## src/rtl/mult_err_pkg.sv

```systemverilog
// rtl/mult_err_pkg.sv - shared widths and FSM state type for the multiplier error monitor
// Ports: none (package). Provides N_DEFAULT, width helpers and state_t.
package mult_err_pkg;

  localparam int N_DEFAULT = 8;

  // Product width of two N-bit signed operands.
  function automatic int prod_w(input int n);
    return 2 * n;
  endfunction

  // Difference / abs-difference / pair-count width (one guard bit over a product).
  function automatic int err_w(input int n);
    return 2 * n + 1;
  endfunction

  // Accumulated error width: 2^(2N) pairs times a (2N+1)-bit magnitude.
  function automatic int sum_w(input int n);
    return 4 * n + 1;
  endfunction

  typedef enum logic [1:0] {
    ST_IDLE  = 2'd0,
    ST_SWEEP = 2'd1,
    ST_DRAIN = 2'd2,
    ST_DONE  = 2'd3
  } state_t;

endpackage

```

## src/rtl/err_abs_diff.sv

```systemverilog
// rtl/err_abs_diff.sv - combinational |approx - exact| and inequality flag
// Ports:
//   exact, approx : 2N-bit signed products of the same operand pair
//   abs_diff      : 2N+1-bit unsigned magnitude of approx - exact
//   neq           : high when the two products differ
module err_abs_diff
  import mult_err_pkg::*;
#(
  parameter int N = N_DEFAULT
) (
  input  logic signed [prod_w(N)-1:0] exact,
  input  logic signed [prod_w(N)-1:0] approx,
  output logic        [err_w(N)-1:0]  abs_diff,
  output logic                        neq
);

  localparam int PW = prod_w(N);
  localparam int EW = err_w(N);

  logic signed [EW-1:0] diff;

  // One extra bit keeps the difference of two full-range products exact,
  // and its magnitude (at most 2^(2N)-1) still fits unsigned in EW bits.
  always_comb begin
    diff     = $signed({approx[PW-1], approx}) - $signed({exact[PW-1], exact});
    abs_diff = diff[EW-1] ? $unsigned(-diff) : $unsigned(diff);
    neq      = (approx != exact);
  end

endmodule

```

## src/rtl/mult_err_monitor.sv

```systemverilog
// rtl/mult_err_monitor.sv - exhaustive operand sweep and error statistics for an approximate multiplier
// Ports:
//   i_clk, i_rst             : clock, synchronous active-high reset
//   i_start, i_stall         : begin sweep (IDLE/DONE only), freeze operand issue
//   o_x, o_y, o_valid        : registered signed operand pair and its issue strobe
//   i_prod_exact/approx      : combinational products of o_x*o_y from the two multipliers
//   o_busy, o_done           : SWEEP/DRAIN indicator, DONE level
//   o_err_sum, o_err_cnt     : sum of |approx-exact|, number of differing pairs
//   o_max_err, o_max_exact   : largest |approx-exact|, largest signed exact product
//   o_count                  : number of pairs accumulated
module mult_err_monitor
  import mult_err_pkg::*;
#(
  parameter int N = N_DEFAULT
) (
  input  logic                        i_clk,
  input  logic                        i_rst,
  input  logic                        i_start,
  input  logic                        i_stall,
  output logic signed [N-1:0]         o_x,
  output logic signed [N-1:0]         o_y,
  output logic                        o_valid,
  input  logic signed [prod_w(N)-1:0] i_prod_exact,
  input  logic signed [prod_w(N)-1:0] i_prod_approx,
  output logic                        o_busy,
  output logic                        o_done,
  output logic        [sum_w(N)-1:0]  o_err_sum,
  output logic        [err_w(N)-1:0]  o_err_cnt,
  output logic        [err_w(N)-1:0]  o_max_err,
  output logic signed [prod_w(N)-1:0] o_max_exact,
  output logic        [err_w(N)-1:0]  o_count
);

  localparam int PW = prod_w(N);
  localparam int EW = err_w(N);
  localparam int SW = sum_w(N);

  state_t state, state_nxt;

  logic [PW-1:0] idx;
  logic          drain_cnt;
  logic          last_pair;

  logic [EW-1:0] abs_now;
  logic          neq_now;

  logic                 s1_valid;
  logic [EW-1:0]        s1_abs;
  logic                 s1_neq;
  logic signed [PW-1:0] s1_exact;

  // x is the outer loop (high half of the index), y the inner loop.
  assign o_x = idx[PW-1:N];
  assign o_y = idx[N-1:0];

  assign last_pair = (idx == {PW{1'b1}});

  always_comb begin
    state_nxt = state;
    o_busy    = 1'b0;
    o_done    = 1'b0;
    case (state)
      ST_IDLE: begin
        if (i_start) state_nxt = ST_SWEEP;
      end
      ST_SWEEP: begin
        o_busy = 1'b1;
        if (!i_stall && last_pair) state_nxt = ST_DRAIN;
      end
      ST_DRAIN: begin
        o_busy = 1'b1;
        if (drain_cnt) state_nxt = ST_DONE;
      end
      ST_DONE: begin
        o_done = 1'b1;
        if (i_start) state_nxt = ST_SWEEP;
      end
      default: state_nxt = ST_IDLE;
    endcase
  end

  always_ff @(posedge i_clk) begin
    if (i_rst) state <= ST_IDLE;
    else       state <= state_nxt;
  end

  err_abs_diff #(.N(N)) u_abs (
    .exact    (i_prod_exact),
    .approx   (i_prod_approx),
    .abs_diff (abs_now),
    .neq      (neq_now)
  );

  always_ff @(posedge i_clk) begin
    if (i_rst) begin
      idx         <= '0;
      o_valid     <= 1'b0;
      drain_cnt   <= 1'b0;
      s1_valid    <= 1'b0;
      s1_abs      <= '0;
      s1_neq      <= 1'b0;
      s1_exact    <= '0;
      o_err_sum   <= '0;
      o_err_cnt   <= '0;
      o_max_err   <= '0;
      o_max_exact <= '0;
      o_count     <= '0;
    end else begin
      // Stage 1: capture the products only for a freshly issued pair.
      s1_valid <= o_valid;
      if (o_valid) begin
        s1_abs   <= abs_now;
        s1_neq   <= neq_now;
        s1_exact <= i_prod_exact;
      end

      // Stage 2: accumulate statistics.
      if (s1_valid) begin
        o_err_sum <= o_err_sum + {{(SW-EW){1'b0}}, s1_abs};
        o_err_cnt <= o_err_cnt + {{(EW-1){1'b0}}, s1_neq};
        o_count   <= o_count + EW'(1);
        if (s1_abs > o_max_err)     o_max_err   <= s1_abs;
        if (s1_exact > o_max_exact) o_max_exact <= s1_exact;
      end

      case (state)
        ST_IDLE, ST_DONE: begin
          // Pipeline is empty here, so clearing overrides nothing in flight.
          if (i_start) begin
            idx         <= '0;
            o_valid     <= 1'b1;
            s1_valid    <= 1'b0;
            o_err_sum   <= '0;
            o_err_cnt   <= '0;
            o_max_err   <= '0;
            o_max_exact <= '0;
            o_count     <= '0;
          end
        end
        ST_SWEEP: begin
          // A non-stalled edge retires the current index; after a stall the
          // held pair was already issued, so the next edge moves on.
          if (i_stall) begin
            o_valid <= 1'b0;
          end else if (last_pair) begin
            o_valid   <= 1'b0;
            drain_cnt <= 1'b0;
          end else begin
            idx     <= idx + PW'(1);
            o_valid <= 1'b1;
          end
        end
        ST_DRAIN: begin
          drain_cnt <= 1'b1;
        end
        default: ;
      endcase
    end
  end

endmodule

```

## config.mk

```make
export PLATFORM = ihp-sg13g2
export DESIGN_NAME = mult_err_monitor
export DESIGN_NICKNAME = d
export VERILOG_FILES = /design/src/rtl/mult_err_pkg.sv /design/src/rtl/err_abs_diff.sv /design/src/rtl/mult_err_monitor.sv
export SDC_FILE = /design/constraint.sdc
export NUM_CORES = 1
export LEC_CHECK = 0
export BUFFER_PORTS_ARGS = -buffer_cell sg13g2_buf_2
export CAP_MARGIN = 10
export CORE_MARGIN = 22
export CORE_UTILIZATION = 50
export CTS_BUF_LIST = sg13g2_buf_2
export DETAILED_ROUTE_END_ITERATION = 12
export PLACE_DENSITY = 0.73
export SLEW_MARGIN = 20
export SYNTH_ARGS = -nofsm -noshare
export SYNTH_HDL_FRONTEND = slang
export SYNTH_HIERARCHICAL = 1
export SYNTH_SLANG_ARGS = --single-unit
```

## constraint.sdc

```tcl
create_clock -name i_clk -period 3.18 [get_ports i_clk]
set_clock_uncertainty 0.15 [all_clocks]
set_input_delay 0.477 -clock i_clk [delete_from_list [all_inputs] [get_ports i_clk]]
set_output_delay 0.477 -clock i_clk [all_outputs]
set_load 0.005 [all_outputs]
```

## ihp-sg13g2_excerpts/config.mk

```make
# Some lines of ihp-sg13g2/config.mk
# The design's config.mk overrides what is set with ?=.
export DONT_USE_CELLS += \
sg13g2_lgcp_1 \
sg13g2_sighold \
sg13g2_slgcp_1 \
sg13g2_dfrbp_2
export MIN_ROUTING_LAYER    ?= Metal2
export MAX_ROUTING_LAYER    ?= Metal5
```

## ihp-sg13g2_excerpts/tech.lef

```lef
# Some lines of ihp-sg13g2/lef/sg13g2_tech.lef
LAYER Metal2
  TYPE ROUTING ;
  DIRECTION VERTICAL ;
  PITCH 0.48 ;
  WIDTH 0.20 ;
END Metal2
LAYER Metal3
  TYPE ROUTING ;
  DIRECTION HORIZONTAL ;
  PITCH 0.42 ;
  WIDTH 0.20 ;
END Metal3
LAYER Metal4
  TYPE ROUTING ;
  DIRECTION VERTICAL ;
  PITCH 0.48 ;
  WIDTH 0.20 ;
END Metal4
LAYER Metal5
  TYPE ROUTING ;
  DIRECTION HORIZONTAL ;
  PITCH 0.42 ;
  WIDTH 0.20 ;
END Metal5
# Some lines of ihp-sg13g2/lef/sg13g2_stdcell.lef
SITE CoreSite
  CLASS CORE ;
  SIZE 0.48 BY 3.78 ;
END CoreSite
```

## ihp-sg13g2_excerpts/setRC.tcl

```tcl
# Some lines of ihp-sg13g2/setRC.tcl
# kohm/um and pF/um, for estimates until the routed wires are extracted.
set_layer_rc -layer Metal2 -resistance 2.53519E-03 -capacitance 1.69121E-04
set_layer_rc -layer Metal3 -resistance 1.54329E-03 -capacitance 1.82832E-04
set_layer_rc -layer Metal4 -resistance 6.31424E-04 -capacitance 1.66454E-04
set_layer_rc -layer Metal5 -resistance 6.84051E-04 -capacitance 8.57431E-05
set_wire_rc -signal -resistance 2.07259E-03 -capacitance 1.73072E-04
set_wire_rc -clock -resistance 2.48603E-03 -capacitance 1.44812E-04
```

## ihp-sg13g2_excerpts/cells.lib

```liberty
/* An excerpt, not the whole library; the values are those that the flow read. It holds, for a
   selection of cell families, the type with the most total area after synthesis (run 1). Some cells
   of the worst setup path after synthesis (run 1) are included. Some of that path's arcs have their
   delay table, with only the index points near the path's slews and loads. The other tables are
   samples, cut to their first index points. Everything else is left out. */
/* ihp-sg13g2/lib/sg13g2_stdcell_typ_1p20V_25C.lib */
library (sg13g2_stdcell_typ_1p20V_25C) {
  delay_model : table_lookup;
  capacitive_load_unit (1,pf);
  leakage_power_unit : "1pW";
  time_unit : "1ns";
  voltage_unit : "1V";
  nom_temperature : 25;
  nom_voltage : 1.2;
  operating_conditions (sg13g2_stdcell_typ_1p20V_25C) {
    process : 1;
    temperature : 25;
    voltage : 1.2;
  }
  lu_table_template (TIMING_DELAY_7x7ds1) {
    variable_1 : input_net_transition;
    variable_2 : total_output_net_capacitance;
  }
  power_lut_template (passive_POWER_7x1ds1) {
    variable_1 : input_transition_time;
  }
  cell (sg13g2_a21oi_1) {
    area : 9.072;
    pin (Y) {
      direction : "output";
      function : "!((A1*A2)+B1)";
      max_capacitance : 0.3;
      timing () {
        related_pin : "A1";
        timing_sense : negative_unate;
        timing_type : combinational;
        cell_rise (TIMING_DELAY_7x7ds1) {
          index_1 ("0.0186, 0.0966");
          index_2 ("0.001, 0.0234");
          values ( \
            "0.0469102, 0.178703", \
            "0.0726478, 0.211162" \
          );
        }
      }
    }
    pin (A1) {
      direction : "input";
      capacitance : 0.00301392;
    }
    pin (A2) {
      direction : "input";
      capacitance : 0.00304949;
    }
    pin (B1) {
      direction : "input";
      capacitance : 0.00287829;
    }
  }
  cell (sg13g2_and4_1) {
    area : 14.5152;
    pin (X) {
      direction : "output";
      function : "(A*B*C*D)";
      max_capacitance : 0.3;
      timing () {
        related_pin : "D";
        timing_sense : positive_unate;
        timing_type : combinational;
        cell_fall (TIMING_DELAY_7x7ds1) {
          index_1 ("0.0186, 0.0966");
          index_2 ("0.001, 0.0234, 0.039");
          values ( \
            "0.0755129, 0.13527, 0.170896", \
            "0.115428, 0.175677, 0.211323" \
          );
        }
      }
    }
    pin (A) {
      direction : "input";
      capacitance : 0.00236977;
    }
    pin (B) {
      direction : "input";
      capacitance : 0.00249579;
    }
    pin (C) {
      direction : "input";
      capacitance : 0.00249119;
    }
    pin (D) {
      direction : "input";
      capacitance : 0.00249915;
    }
  }
  cell (sg13g2_buf_2) {
    area : 9.072;
    pin (X) {
      direction : "output";
      function : "A";
      max_capacitance : 0.6;
      timing () {
        related_pin : "A";
        timing_sense : positive_unate;
        timing_type : combinational;
        cell_rise (TIMING_DELAY_7x7ds1) {
          index_1 ("0.0186, 0.0966, 0.174");
          index_2 ("0.001, 0.0468");
          values ( \
            "0.0560683, 0.126202", \
            "0.0935084, 0.164723", \
            "0.117733, 0.190429" \
          );
        }
      }
    }
    pin (A) {
      direction : "input";
      capacitance : 0.00261926;
    }
  }
  cell (sg13g2_dfrbpq_1) {
    area : 48.9888;
    cell_leakage_power : 510.516;
    pin (Q) {
      direction : "output";
      function : "IQ";
      max_capacitance : 0.3;
    }
    pin (CLK) {
      direction : "input";
      capacitance : 0.00276968;
      internal_power () {
        rise_power (passive_POWER_7x1ds1) {
          index_1 ("0.0186, 0.0966");
          values ( \
            "0.0110468, 0.0106605" \
          );
        }
      }
    }
    pin (D) {
      direction : "input";
      capacitance : 0.00141962;
    }
    pin (RESET_B) {
      direction : "input";
      capacitance : 0.00508666;
    }
    ff (IQ,IQN) {
      clear : "RESET_B'";
      clocked_on : "CLK";
      next_state : "D";
    }
  }
  cell (sg13g2_mux2_1) {
    area : 18.144;
    cell_leakage_power : 246.339;
    pin (X) {
      direction : "output";
      function : "(!S*A0)+(S*A1)";
      max_capacitance : 0.3;
    }
    pin (A0) {
      direction : "input";
      capacitance : 0.00278055;
    }
    pin (A1) {
      direction : "input";
      capacitance : 0.00288461;
    }
    pin (S) {
      direction : "input";
      capacitance : 0.00505031;
    }
  }
  cell (sg13g2_nand2_1) {
    area : 7.2576;
    cell_leakage_power : 81.2456;
    pin (Y) {
      direction : "output";
      function : "!(A*B)";
      max_capacitance : 0.3;
    }
    pin (A) {
      direction : "input";
      capacitance : 0.00288593;
    }
    pin (B) {
      direction : "input";
      capacitance : 0.00297812;
    }
  }
  cell (sg13g2_nand2b_2) {
    area : 14.5152;
    pin (Y) {
      direction : "output";
      function : "!(!A_N*B)";
      max_capacitance : 0.6;
      timing () {
        related_pin : "A_N";
        timing_sense : positive_unate;
        timing_type : combinational;
        cell_fall (TIMING_DELAY_7x7ds1) {
          index_1 ("0.0186, 0.0966");
          index_2 ("0.001, 0.0468");
          values ( \
            "0.0842136, 0.188233", \
            "0.122387, 0.226631" \
          );
        }
      }
    }
    pin (A_N) {
      direction : "input";
      capacitance : 0.00219968;
    }
    pin (B) {
      direction : "input";
      capacitance : 0.00561566;
    }
  }
  cell (sg13g2_nor2_1) {
    area : 7.2576;
    cell_leakage_power : 82.9235;
    pin (Y) {
      direction : "output";
      function : "!(A+B)";
      max_capacitance : 0.3;
    }
    pin (A) {
      direction : "input";
      capacitance : 0.00304068;
    }
    pin (B) {
      direction : "input";
      capacitance : 0.00291906;
    }
  }
  cell (sg13g2_o21ai_1) {
    area : 9.072;
    pin (Y) {
      direction : "output";
      function : "!((A1+A2)*B1)";
      max_capacitance : 0.3;
      timing () {
        related_pin : "A1";
        timing_sense : negative_unate;
        timing_type : combinational;
        cell_fall (TIMING_DELAY_7x7ds1) {
          index_1 ("0.0186, 0.0966");
          index_2 ("0.001, 0.0234, 0.039");
          values ( \
            "0.0463427, 0.141384, 0.206096", \
            "0.0732122, 0.176555, 0.241735" \
          );
        }
      }
    }
    pin (A1) {
      direction : "input";
      capacitance : 0.00337155;
    }
    pin (A2) {
      direction : "input";
      capacitance : 0.0033406;
    }
    pin (B1) {
      direction : "input";
      capacitance : 0.00320963;
    }
  }
  cell (sg13g2_xnor2_1) {
    area : 14.5152;
    cell_leakage_power : 194.767;
    pin (Y) {
      direction : "output";
      function : "!(A^B)";
      max_capacitance : 0.3;
    }
    pin (A) {
      direction : "input";
      capacitance : 0.00562179;
    }
    pin (B) {
      direction : "input";
      capacitance : 0.00508831;
    }
  }
}
```

# Word level (Yosys, flattened, before mapping)
# Cells that the tools add are included.
word_totals:
  out_inout_bits: 119
  ramBits: 0
  inputBits: 36
  word_cells: 80
  latch_bits: 0
  regBits: 155
  n_memories: 0
  mem_bits_ro: 0
op_classes:
  div_mod_pow: 0
  multipliers: 0
  bitwise_logic: 0
  n_eq_ne: 11
  add_sub_neg: 6
  n_mux: 37
  n_reduce_logical: 11
  order_cmp: 2
  shift: 0
ops:
  columns: ["cell", "count"]
  rows:
  - ["$mux W17", 11]
  - ["$mux W16", 7]
  - ["$mux W33", 3]
  - ["$add A33 B17 Y33", 1]
  - ["$pmux W16 S2", 1]
  - ["$add A17 B1 Y17", 1]
  - ["$add A17 B1 Y17 const B", 1]
  - ["$gt A17 B17 Y1", 1]
  - ["$neg A17 Y17", 1]
  - ["$sub A16 B16 Y17", 1]
  - ["$add A16 B1 Y16 const B", 1]
  - ["$eq A16 B16 Y1 const B", 1]
  - ["$gt A16 B16 Y1", 1]
  - ["$ne A16 B16 Y1", 1]
  - ["$ne A2 B2 Y1 const B", 5]
  - ["$mux W1", 9]
  - ["$mux W2", 3]
  - ["$pmux W2 S3", 1]
  - ["$reduce_and A3 Y1", 2]
  - ["$eq A2 B2 Y1 const B", 2]
  - ["$pmux W1 S2", 2]
  - ["$reduce_and A4 Y1", 1]
  - ["$reduce_bool A2 Y1", 2]
  - ["$reduce_or A2 Y1", 2]
  - ["other kinds (6)", 6]

# Depth between registers and ports, before layout
# Gate-level depths: netlist (run 1).
logic_depth:
  word_depth: 5
  mapped_depth: 16
  depth_no_buf: 13

# By module
# Netlist (run 1), hierarchy kept.
modules_own_cells:
  columns: ["module", "cells_each", "seq_area_each_um2", "n_inst", "area_per_inst_um2"]
  rows:
  - ["mult_err_monitor", 1012, 7593.3, 1, 15922.5]
  - ["err_abs_diff", 255, 0.0, 1, 2547.2]

# Worst setup path after synthesis (run 1)
# Ideal clock, no wire load.
synth_path:
  kind: "input to register"
  start: "in i_prod_approx[0]"
  end: "reg s1_abs[14]"
  path_stages: 14
  setup_ns: 0.126
  n_path_buf: 1
  slack_ns: 0.789
  required_ns: 2.904
  t_arrival_ns: 2.115
  cell_sequence: "nand2b_2 > a21o_1 > a221oi_1 > buf_2 > o21ai_1 > a21o_1 > a221oi_1 > nor2b_2 > nand3b_1 > and4_1 > o21ai_1 > xor2_1 > nand2_1 > a21oi_1"
synth_via:
  elab_chain_len: 3
synth_lines:
  columns: ["element", "line_no", "text"]
  rows:
  - ["start: declaration", "mult_err_monitor.sv:24", "input logic signed [prod_w(N)-1:0] i_prod_approx,"]
  - ["$sub A16 B16 Y17 (*)", "err_abs_diff.sv:25", "diff = $signed({approx[PW-1], approx}) - $signed({exact[PW-1], exact});"]
  - ["$neg A17 Y17", "err_abs_diff.sv:26", "abs_diff = diff[EW-1] ? $unsigned(-diff) : $unsigned(diff);"]
  - ["$mux W17 (*)", "err_abs_diff.sv:26", null]
  - ["net abs_now[14]", "mult_err_monitor.sv:44", "logic [EW-1:0] abs_now;"]
  - ["end signal: assignment", "mult_err_monitor.sv:112", "s1_abs <= abs_now;"]
  - ["end: declaration", "mult_err_monitor.sv:48", "logic [EW-1:0] s1_abs;"]
# The timed path passes the listed nets; every way through them passes the cells marked *.
# A chain may end at the register's enable or synchronous reset.

# Final worst setup path (run 1)
layout_path:
  start: "reg s1_abs[3]"
  end: "reg o_err_sum[32]"
layout_via:
  elab_chain_len: 4
layout_lines:
  columns: ["element", "line_no", "text"]
  rows:
  - ["$add A33 B17 Y33 (*)", "mult_err_monitor.sv:119", "o_err_sum <= o_err_sum + {{(SW-EW){1'b0}}, s1_abs};"]
  - ["$mux W33 (*)", "mult_err_monitor.sv:118", "if (s1_valid) begin"]
  - ["$mux W33", "mult_err_monitor.sv:129", "if (i_start) begin"]
  - ["$mux W33 (*)", "mult_err_monitor.sv:126", "case (state)"]
  - ["end signal: assignment", "mult_err_monitor.sv:119", null]
  - ["end: declaration", "mult_err_monitor.sv:27", "output logic [sum_w(N)-1:0] o_err_sum,"]
# Every way passes the cells marked *; elsewhere a longest branch is shown, timed or not.

# Use of the excerpt's cells after synthesis (run 1)
synth_cell_usage:
  columns: ["cell_type", "count", "area_um2"]
  rows:
  - ["dfrbpq_1", 155, 7593.3]
  - ["nor2_1", 152, 1103.2]
  - ["xnor2_1", 76, 1103.2]
  - ["nand2_1", 120, 870.9]
  - ["mux2_1", 40, 725.8]
  - ["a21oi_1", 74, 671.3]
  - ["o21ai_1", 63, 571.5]
  - ["buf_2", 11, 99.8]
  - ["and4_1", 6, 87.1]
  - ["nand2b_2", 1, 14.5]
  - ["other types (28)", 569, 5629.2]
  - ["total", 1267, 18469.7]

# Worst setup path after synthesis (run 1), arc by arc
# Ideal clock, no wire load.
synth_path_start:
  kind: "input to register"
  port_arrival_ns: 0.4770
synth_path_arcs:
  columns: ["cell_type", "pins", "edges", "input_transition_ns", "fanout", "load_cap_pF", "cell_delay_ns"]
  rows:
  - ["nand2b_2", "A_N -> Y", "fall -> fall", 0.0000, 5, 0.0141, 0.1048]
  - ["a21o_1", "B1 -> X", "fall -> fall", 0.0566, 1, 0.0030, 0.1117]
  - ["a221oi_1", "A1 -> Y", "fall -> rise", 0.0280, 1, 0.0027, 0.1251]
  - ["buf_2", "A -> X", "rise -> rise", 0.1038, 7, 0.0209, 0.1268]
  - ["o21ai_1", "A1 -> Y", "rise -> fall", 0.0562, 6, 0.0198, 0.1423]
  - ["a21o_1", "B1 -> X", "fall -> fall", 0.1334, 1, 0.0030, 0.1395]
  - ["a221oi_1", "B2 -> Y", "fall -> rise", 0.0296, 4, 0.0119, 0.2084]
  - ["nor2b_2", "B_N -> Y", "rise -> rise", 0.2160, 3, 0.0092, 0.1764]
  - ["nand3b_1", "B -> Y", "rise -> fall", 0.0664, 1, 0.0024, 0.0806]
  - ["and4_1", "D -> X", "fall -> fall", 0.0530, 1, 0.0032, 0.0989]
  - ["o21ai_1", "A2 -> Y", "fall -> rise", 0.0253, 1, 0.0052, 0.0908]
  - ["xor2_1", "B -> X", "rise -> rise", 0.0886, 1, 0.0031, 0.1152]
  - ["nand2_1", "B -> Y", "rise -> fall", 0.0613, 1, 0.0030, 0.0576]
  - ["a21oi_1", "A1 -> Y", "fall -> rise", 0.0497, 1, 0.0014, 0.0596]
synth_path_end:
  t_arrival_ns: 2.1148
  required_ns: 2.9038
  slack_ns: 0.7890

==> run summary, run 1 <==
Synth Instances - 1267
FF+latch area - 7590 sq um
CTS tree - built
Final HPWL DP - 28500 um
Most used DFF post-synth - dfrbpq_1
slew of the pin with the lowest slew margin - 480 ps
mean post-synth cell area - 14.6 sq um
TritonCTS buffer count - 49
DRC - 0
WS Path Type - register to register
power density cells - 187 nW/um^2
CP startpoint - s1_abs[3]
initial antenna violation count - 0
Synth area leaders - dfrbpq_1 41%, nor2_1 6.0%, xnor2_1 6.0%
GRT Residual Overflow - 0
leakage power - 1.01 uW
CTS H-tree lvls - 5
crit path DAT - 2540 ps
Final setup violation count - 0
initial drt markers - 453
sequential share of the synthesized area - 41.1%
Core ar. - 36300 sq um
starting density of the core - 50.9%
CTS max path bufs - 3
setup_tns - 0 ps
Relative slew margins - 80.8%
Startpoint Class - register
I/O Buffers - 154
flop-to-flop setup slack - 800 ps
CP max FO - 8
DRT antenna net count - 0
post-synth top area cell - dfrbpq_1
Int Pwr - 3180 uW
nets - 1646
Final Max Tran Viols - 0
clock latency on the worst-skew pair - 440 ps
pins over their fanout limit - 1
Die Y - 236 um
fill count - 2075
maximum VDD drop - 0.00415 V
all-layer global routing usage - 8.52%
most common cell in the netlist - dfrbpq_1
worst r2r src - s1_abs[3]
area of the multi-input gates - 9800 sq um
placed instance count - 1558
Metal4 wire length - 474 um
most frequent cells after synthesis - 155 x dfrbpq_1, 152 x nor2_1, 120 x nand2_1, 84 x nand2b_1, 76 x xnor2_1
failing checks - fanout limit
CTS clock-pin slew for the worst setup and hold paths - 70 ps
Layout Cells excl Fill - 1613
dpl ws - 399 ps
Tmin final - 2380 ps
wire per inst - 22.3 um
Yosys cell types - 38
vias in the first global route - 9002
sequential share of power - 68.2%
clock share of power - 19.8%
CTS root buffer - buf_2
Logic pwr share - 12.0%
Fin. Hold Viols - 0
cell area after synthesis - 18500 sq um
Metal2 WL - 19100 um
Top Ports - 155
Worst Setup End Kind - register
Die W - 236 um
routed length on Metal3 - 16400 um
clock sink total - 155
MaxCap Viol Count - 0
RSZ-0062 raised after global routing - false
First-pass DRT Iterations - 4
achievable frequency - 420 MHz
FF-to-FF End - o_err_sum[32]
RePlAce Congestion - 0.536
global-route wire length before repair - 56600 um
via count - 8819
Rows - 50
outcome - complete, but fails checks
Antenna diodes - 0
Area Growth Syn to Fin - 14.8%
HP Class - primary input to register
Sw Share - 19.8%
cts repair resizes - 0
flops & latches, synth - 155
sw power - 785 uW
Yosys top cell area share - 41.1%
YS warnings - 4
Final Cycle Share - 74.8%
setup ws final - 801 ps
CP endpoint - o_err_sum[32]
die area - 55800 sq um
drt via density - 5.47
share of cells above drive strength 1 - 13.3%
largest net degree at the start of global routing - 17
WL final - 36000 um
Tapcell Cnt - 0
worst reg2reg path depth - 12
required time worst endpoint - 3340 ps
[kinds of logic after synthesis]
family	count (synthesis)	synth area share [%]
xor+xnor	126	9.90
mux	40	3.93
buf+inv	139	5.74
simple gates	613	28.8
flops	155	41.1
compound gates	192	10.4
other cells	2	0.0786
[area by class of cell]
class / count / share of cell area (%)
tie: 156 / 5.34
sequential: 155 / 35.8
clock buffer: 49 / 2.10
timing repair buffer: 223 / 8.99
clock inverter: 5 / 0.128
inverter: 54 / 1.39
multi-input combinational: 971 / 46.2
[cell usage in the layout (no fill, tap or decap), drive strengths merged]
cell         count
buf            271
dfrbpq         155
tiehi          155
nor2           154
nand2          120
nand2b          85
xnor2           76
a21oi           75
o21ai           63
inv             59
and2            55
xor2            50
nor2b           44
nand3           41
mux2            40
nor3            32
a22oi           24
nand4           19
a221oi          16
or2             15
nor4            15
a21o            14
and3            12
nand3b          10
and4             6
or3              3
or4              2
dlygate4sd3      1
tielo            1
[sequential cells by signal, indices dropped and copies added, names as in the netlist]
name,cells
o_err_cnt,17
s1_neq,1
idx,16
s1_abs,17
o_count,17
s1_exact,16
o_max_err,17
o_max_exact,16
state,2
drain_cnt,1
o_err_sum,33
s1_valid,1
o_valid,1
[critical path, cell delays in order (launching register included)]
cell	delay, ps
dfrbpq_1	230
buf_1	180
xnor2_1	150
nor4_2	140
o21ai_1	170
o21ai_1	140
nand4_1	150
nand4_1	130
and3_1	160
and4_1	210
nand4_1	220
or3_1	190
a21oi_2	60
[layer usage]
metal	GRT usage, %	up-vias	part of all wire, %
Metal3	14.1	111	46
Metal4	0	0	1.3
Metal2	20.6	3873	53
Metal5	0	-	0
Metal1	-	4835	-
[per-stage QoR]
step                instance area [sq um]  hold slack, ps  total power [uW]  utilization, %
finish                              21200            83.5              3970            58.4
global placement                    20700             144              3220            57.1
floorplan                           19600             136              3120               -
detailed placement                  20700             153              3230            57.1
CTS                                 21200            9.41              3990            58.4
global route                        21200            15.9              4130            58.4
[power groups by stage]
stage	Sequential [uW]	Clock, uW	Combinational, uW
6_report	2710	786	477
5_1_grt	2700	894	534
3_5_place_dp	2750	0	471
4_1_cts	2700	809	473
2_1_floorplan	2730	0	388
3_3_place_gp	2750	0	465
[timing repair]
action | CTS | global route
hold buffers | 0 | 1
endpoints found under the hold margin | 0 | 1
setup buffers | 0 | 0
[worst min-delay path by stage]
stage / slack [ps] / depth (start not counted) / end / start
3_3_place_gp: 140 / 2 / idx[15] / idx[15]
4_1_cts: 9 / 2 / idx[1] / i_rst
5_1_grt: 20 / 3 / s1_exact[0] / i_prod_exact[0]
3_5_place_dp: 150 / 2 / idx[15] / idx[15]
2_1_floorplan: 140 / 2 / idx[15] / idx[15]
6_report: 80 / 3 / s1_exact[0] / i_prod_exact[0]
Power figures use the tool's default switching activity.
==> run 2: changes to the inputs <==
--- a/config.mk
+++ b/config.mk
@@ -11,7 +11,7 @@
 export CORE_UTILIZATION = 50
 export CTS_BUF_LIST = sg13g2_buf_2
 export DETAILED_ROUTE_END_ITERATION = 12
-export PLACE_DENSITY = 0.73
+export PLACE_DENSITY = 0.76
 export SLEW_MARGIN = 20
 export SYNTH_ARGS = -nofsm -noshare
 export SYNTH_HDL_FRONTEND = slang
==> constraint.sdc (replaced) <==
create_clock -name i_clk -period 2.1 [get_ports i_clk]
set_clock_uncertainty 0.15 [all_clocks]
set_input_delay 0.315 -clock i_clk [delete_from_list [all_inputs] [get_ports i_clk]]
set_output_delay 0.315 -clock i_clk [all_outputs]
set_load 0.005 [all_outputs]
==> run 2 against run 1 <==
  * The run ends with fanout limit, setup timing unresolved
  * Critical path depth increased by 4
  * Sequential cell count unchanged
  * Largest cell class unchanged
  * Critical endpoint is now o_err_sum[15]
  * Die area unchanged
  * Utilization increased by 4.6 points
  * Cell area increased by 7.8%
  * Global-route usage increased by 0.61 points
  * Highest routed layer unchanged
  * Register-to-register slack got worse by 830 ps
==> run summary, run 2 (synthesis results as in run 1) <==
MaxCap Viol Count - 0
Core ar. - 36300 sq um
Antenna diodes - 0
initial drt markers - 468
crit path DAT - 2280 ps
GR Metal3 Demand/Resource - 15.3%
CTS clock-pin slew for the worst setup and hold paths - 60 ps
outcome - complete, but fails checks
global-route wire length before repair - 60900 um
Worst Setup End Kind - register
nets - 1820
fill count - 2013
First-pass DRT Iterations - 4
drt via density - 5.41
Area Growth Syn to Fin - 23.8%
FF+latch area - 7610 sq um
required time worst endpoint - 2250 ps
leading cell type in the layout, fill and taps excluded - buf_2
clock latency on the worst-skew pair - 430 ps
most frequent cells in the layout - 230 x buf_2, 195 x buf_1, 155 x tiehi
Final Cycle Share - 101%
CTS tree - built
Top Ports - 155
TritonCTS buffer count - 49
CP max FO - 5
Final HPWL DP - 31000 um
clock sink total - 155
Fin. Hold Viols - 0
Metal2 WL - 20200 um
vias in the first global route - 9710
Final setup violation count - 1
area of the multi-input gates - 9920 sq um
Startpoint Class - register
WS Path Type - register to register
power density cells - 269 nW/um^2
Tmin final - 2130 ps
Largest Register - o_err_sum
CTS H-tree lvls - 5
Pwr Total - 6140 uW
slew of the pin with the lowest slew margin - 281 ps
I/O Buffers - 154
Relative slew margins - 88.8%
Die W - 236 um
Metal2 GRT Util - 21.9%
via count - 9661
Largest register FFs - 33
GRT Residual Overflow - 0
Final Max Tran Viols - 0
share of cells above drive strength 1 - 15.8%
achievable frequency - 470 MHz
Most Used Layer, Global Route - Metal2
all-layer global routing usage - 9.12%
CTS max path bufs - 3
DRC - 0
pins over their fanout limit - 1
largest net degree at the start of global routing - 17
leakage power - 0.927 uW
maximum VDD drop - 0.00751 V
wire per inst - 21.9 um
routed length on Metal3 - 18000 um
initial antenna violation count - 0
RSZ-0062 raised after global routing - true
failing checks - fanout limit, setup timing
Tapcell Cnt - 0
setup_tns - -28.3 ps
CTS root buffer - buf_2
Die Y - 236 um
WL final - 39100 um
GR Util Metal4 - 0%
Rows - 50
setup ws final - -28.3 ps
Metal4 wire length - 916 um
starting density of the core - 50.9%
RePlAce Congestion - 0.553
HP Class - primary input to register
die area - 55800 sq um
dpl ws - -264 ps
DRT antenna net count - 0
==> run 2: changes by cell type in the layout (fill, tap and decap cells not counted), moves of 5 or more <==
cell	previous run	this run
dlygate4sd3_1	1	12
nor2_1	152	147
buf_2	203	230
dfrbpq_2	0	10
dfrbpq_1	155	145
buf_8	0	5
buf_1	68	195
nor2_2	2	7
==> run 2: routing by layer <==
metal   vias to the layer above  part of all wire (%)
Metal1                     5198                     -
Metal3                      170                    46
Metal2                     4293                    52
Metal5                        -                     0
Metal4                        0                   2.3
==> run 2: area by class of cell <==
class,instances,area share [%]
Clock inverter,5,0.119
Sequential cell,155,33.3
Inverter,54,1.29
Tie cell,156,4.95
Clock buffer,49,1.94
Timing Repair Buffer,397,15.0
Multi-Input combinational cell,971,43.4
==> run 2: final timing paths <==
kind,from,to,slack (ps),depth (start not counted)
worst max-delay path,s1_abs[7],o_err_sum[15],-30,16
worst min-delay path,i_prod_exact[10],s1_exact[10],50,4
worst max register to register,s1_abs[7],o_err_sum[15],-30,16
worst min register to register,idx[15],idx[15],170,2
==> run 2: worst max-delay path, stage by stage (launching register included) <==
cell and delay [ps]:
dfrbpq_2 220, a22oi_1 100, o21ai_1 180, buf_1 130, nand2_2 80, o21ai_1 150, buf_2 120, o21ai_1 60
buf_2 120, nand3_1 60, nand4_1 120, buf_2 120, buf_2 80, nor3_2 70, o21ai_1 90, xor2_1 110
nor2_1 50
==> run 2: per-stage QoR <==
| step | instance area, sq um | utilization, % | cells | hold slack [ps] |
|---|---|---|---|---|
| after floorplan | 19600 | - | 1421 | 136 |
| after global placement | 21700 | 59.9 | 1689 | 144 |
| after detailed placement | 21700 | 59.9 | 1689 | 152 |
| after CTS | 22400 | 61.7 | 1756 | 2.98 |
| after global routing | 22900 | 63.0 | 1787 | 7.74 |
| final | 22900 | 63.0 | 1787 | 52.8 |
==> run 2: power breakdown <==
part           total, uW  internal [uW]  switching [uW]
Clock               1200            468             728
Sequential          4100           4040            56.0
Combinational        847            395             452
Total               6140           4900            1240
==> run 2: repair_timing <==
item,CTS,global route
endpoints found under the setup margin,10,66
cloned,0,0
hold buffers,7,5
endpoints found under the hold margin,13,5
gates resized for setup,2,43
setup buffers,6,26
pin swaps,5,36
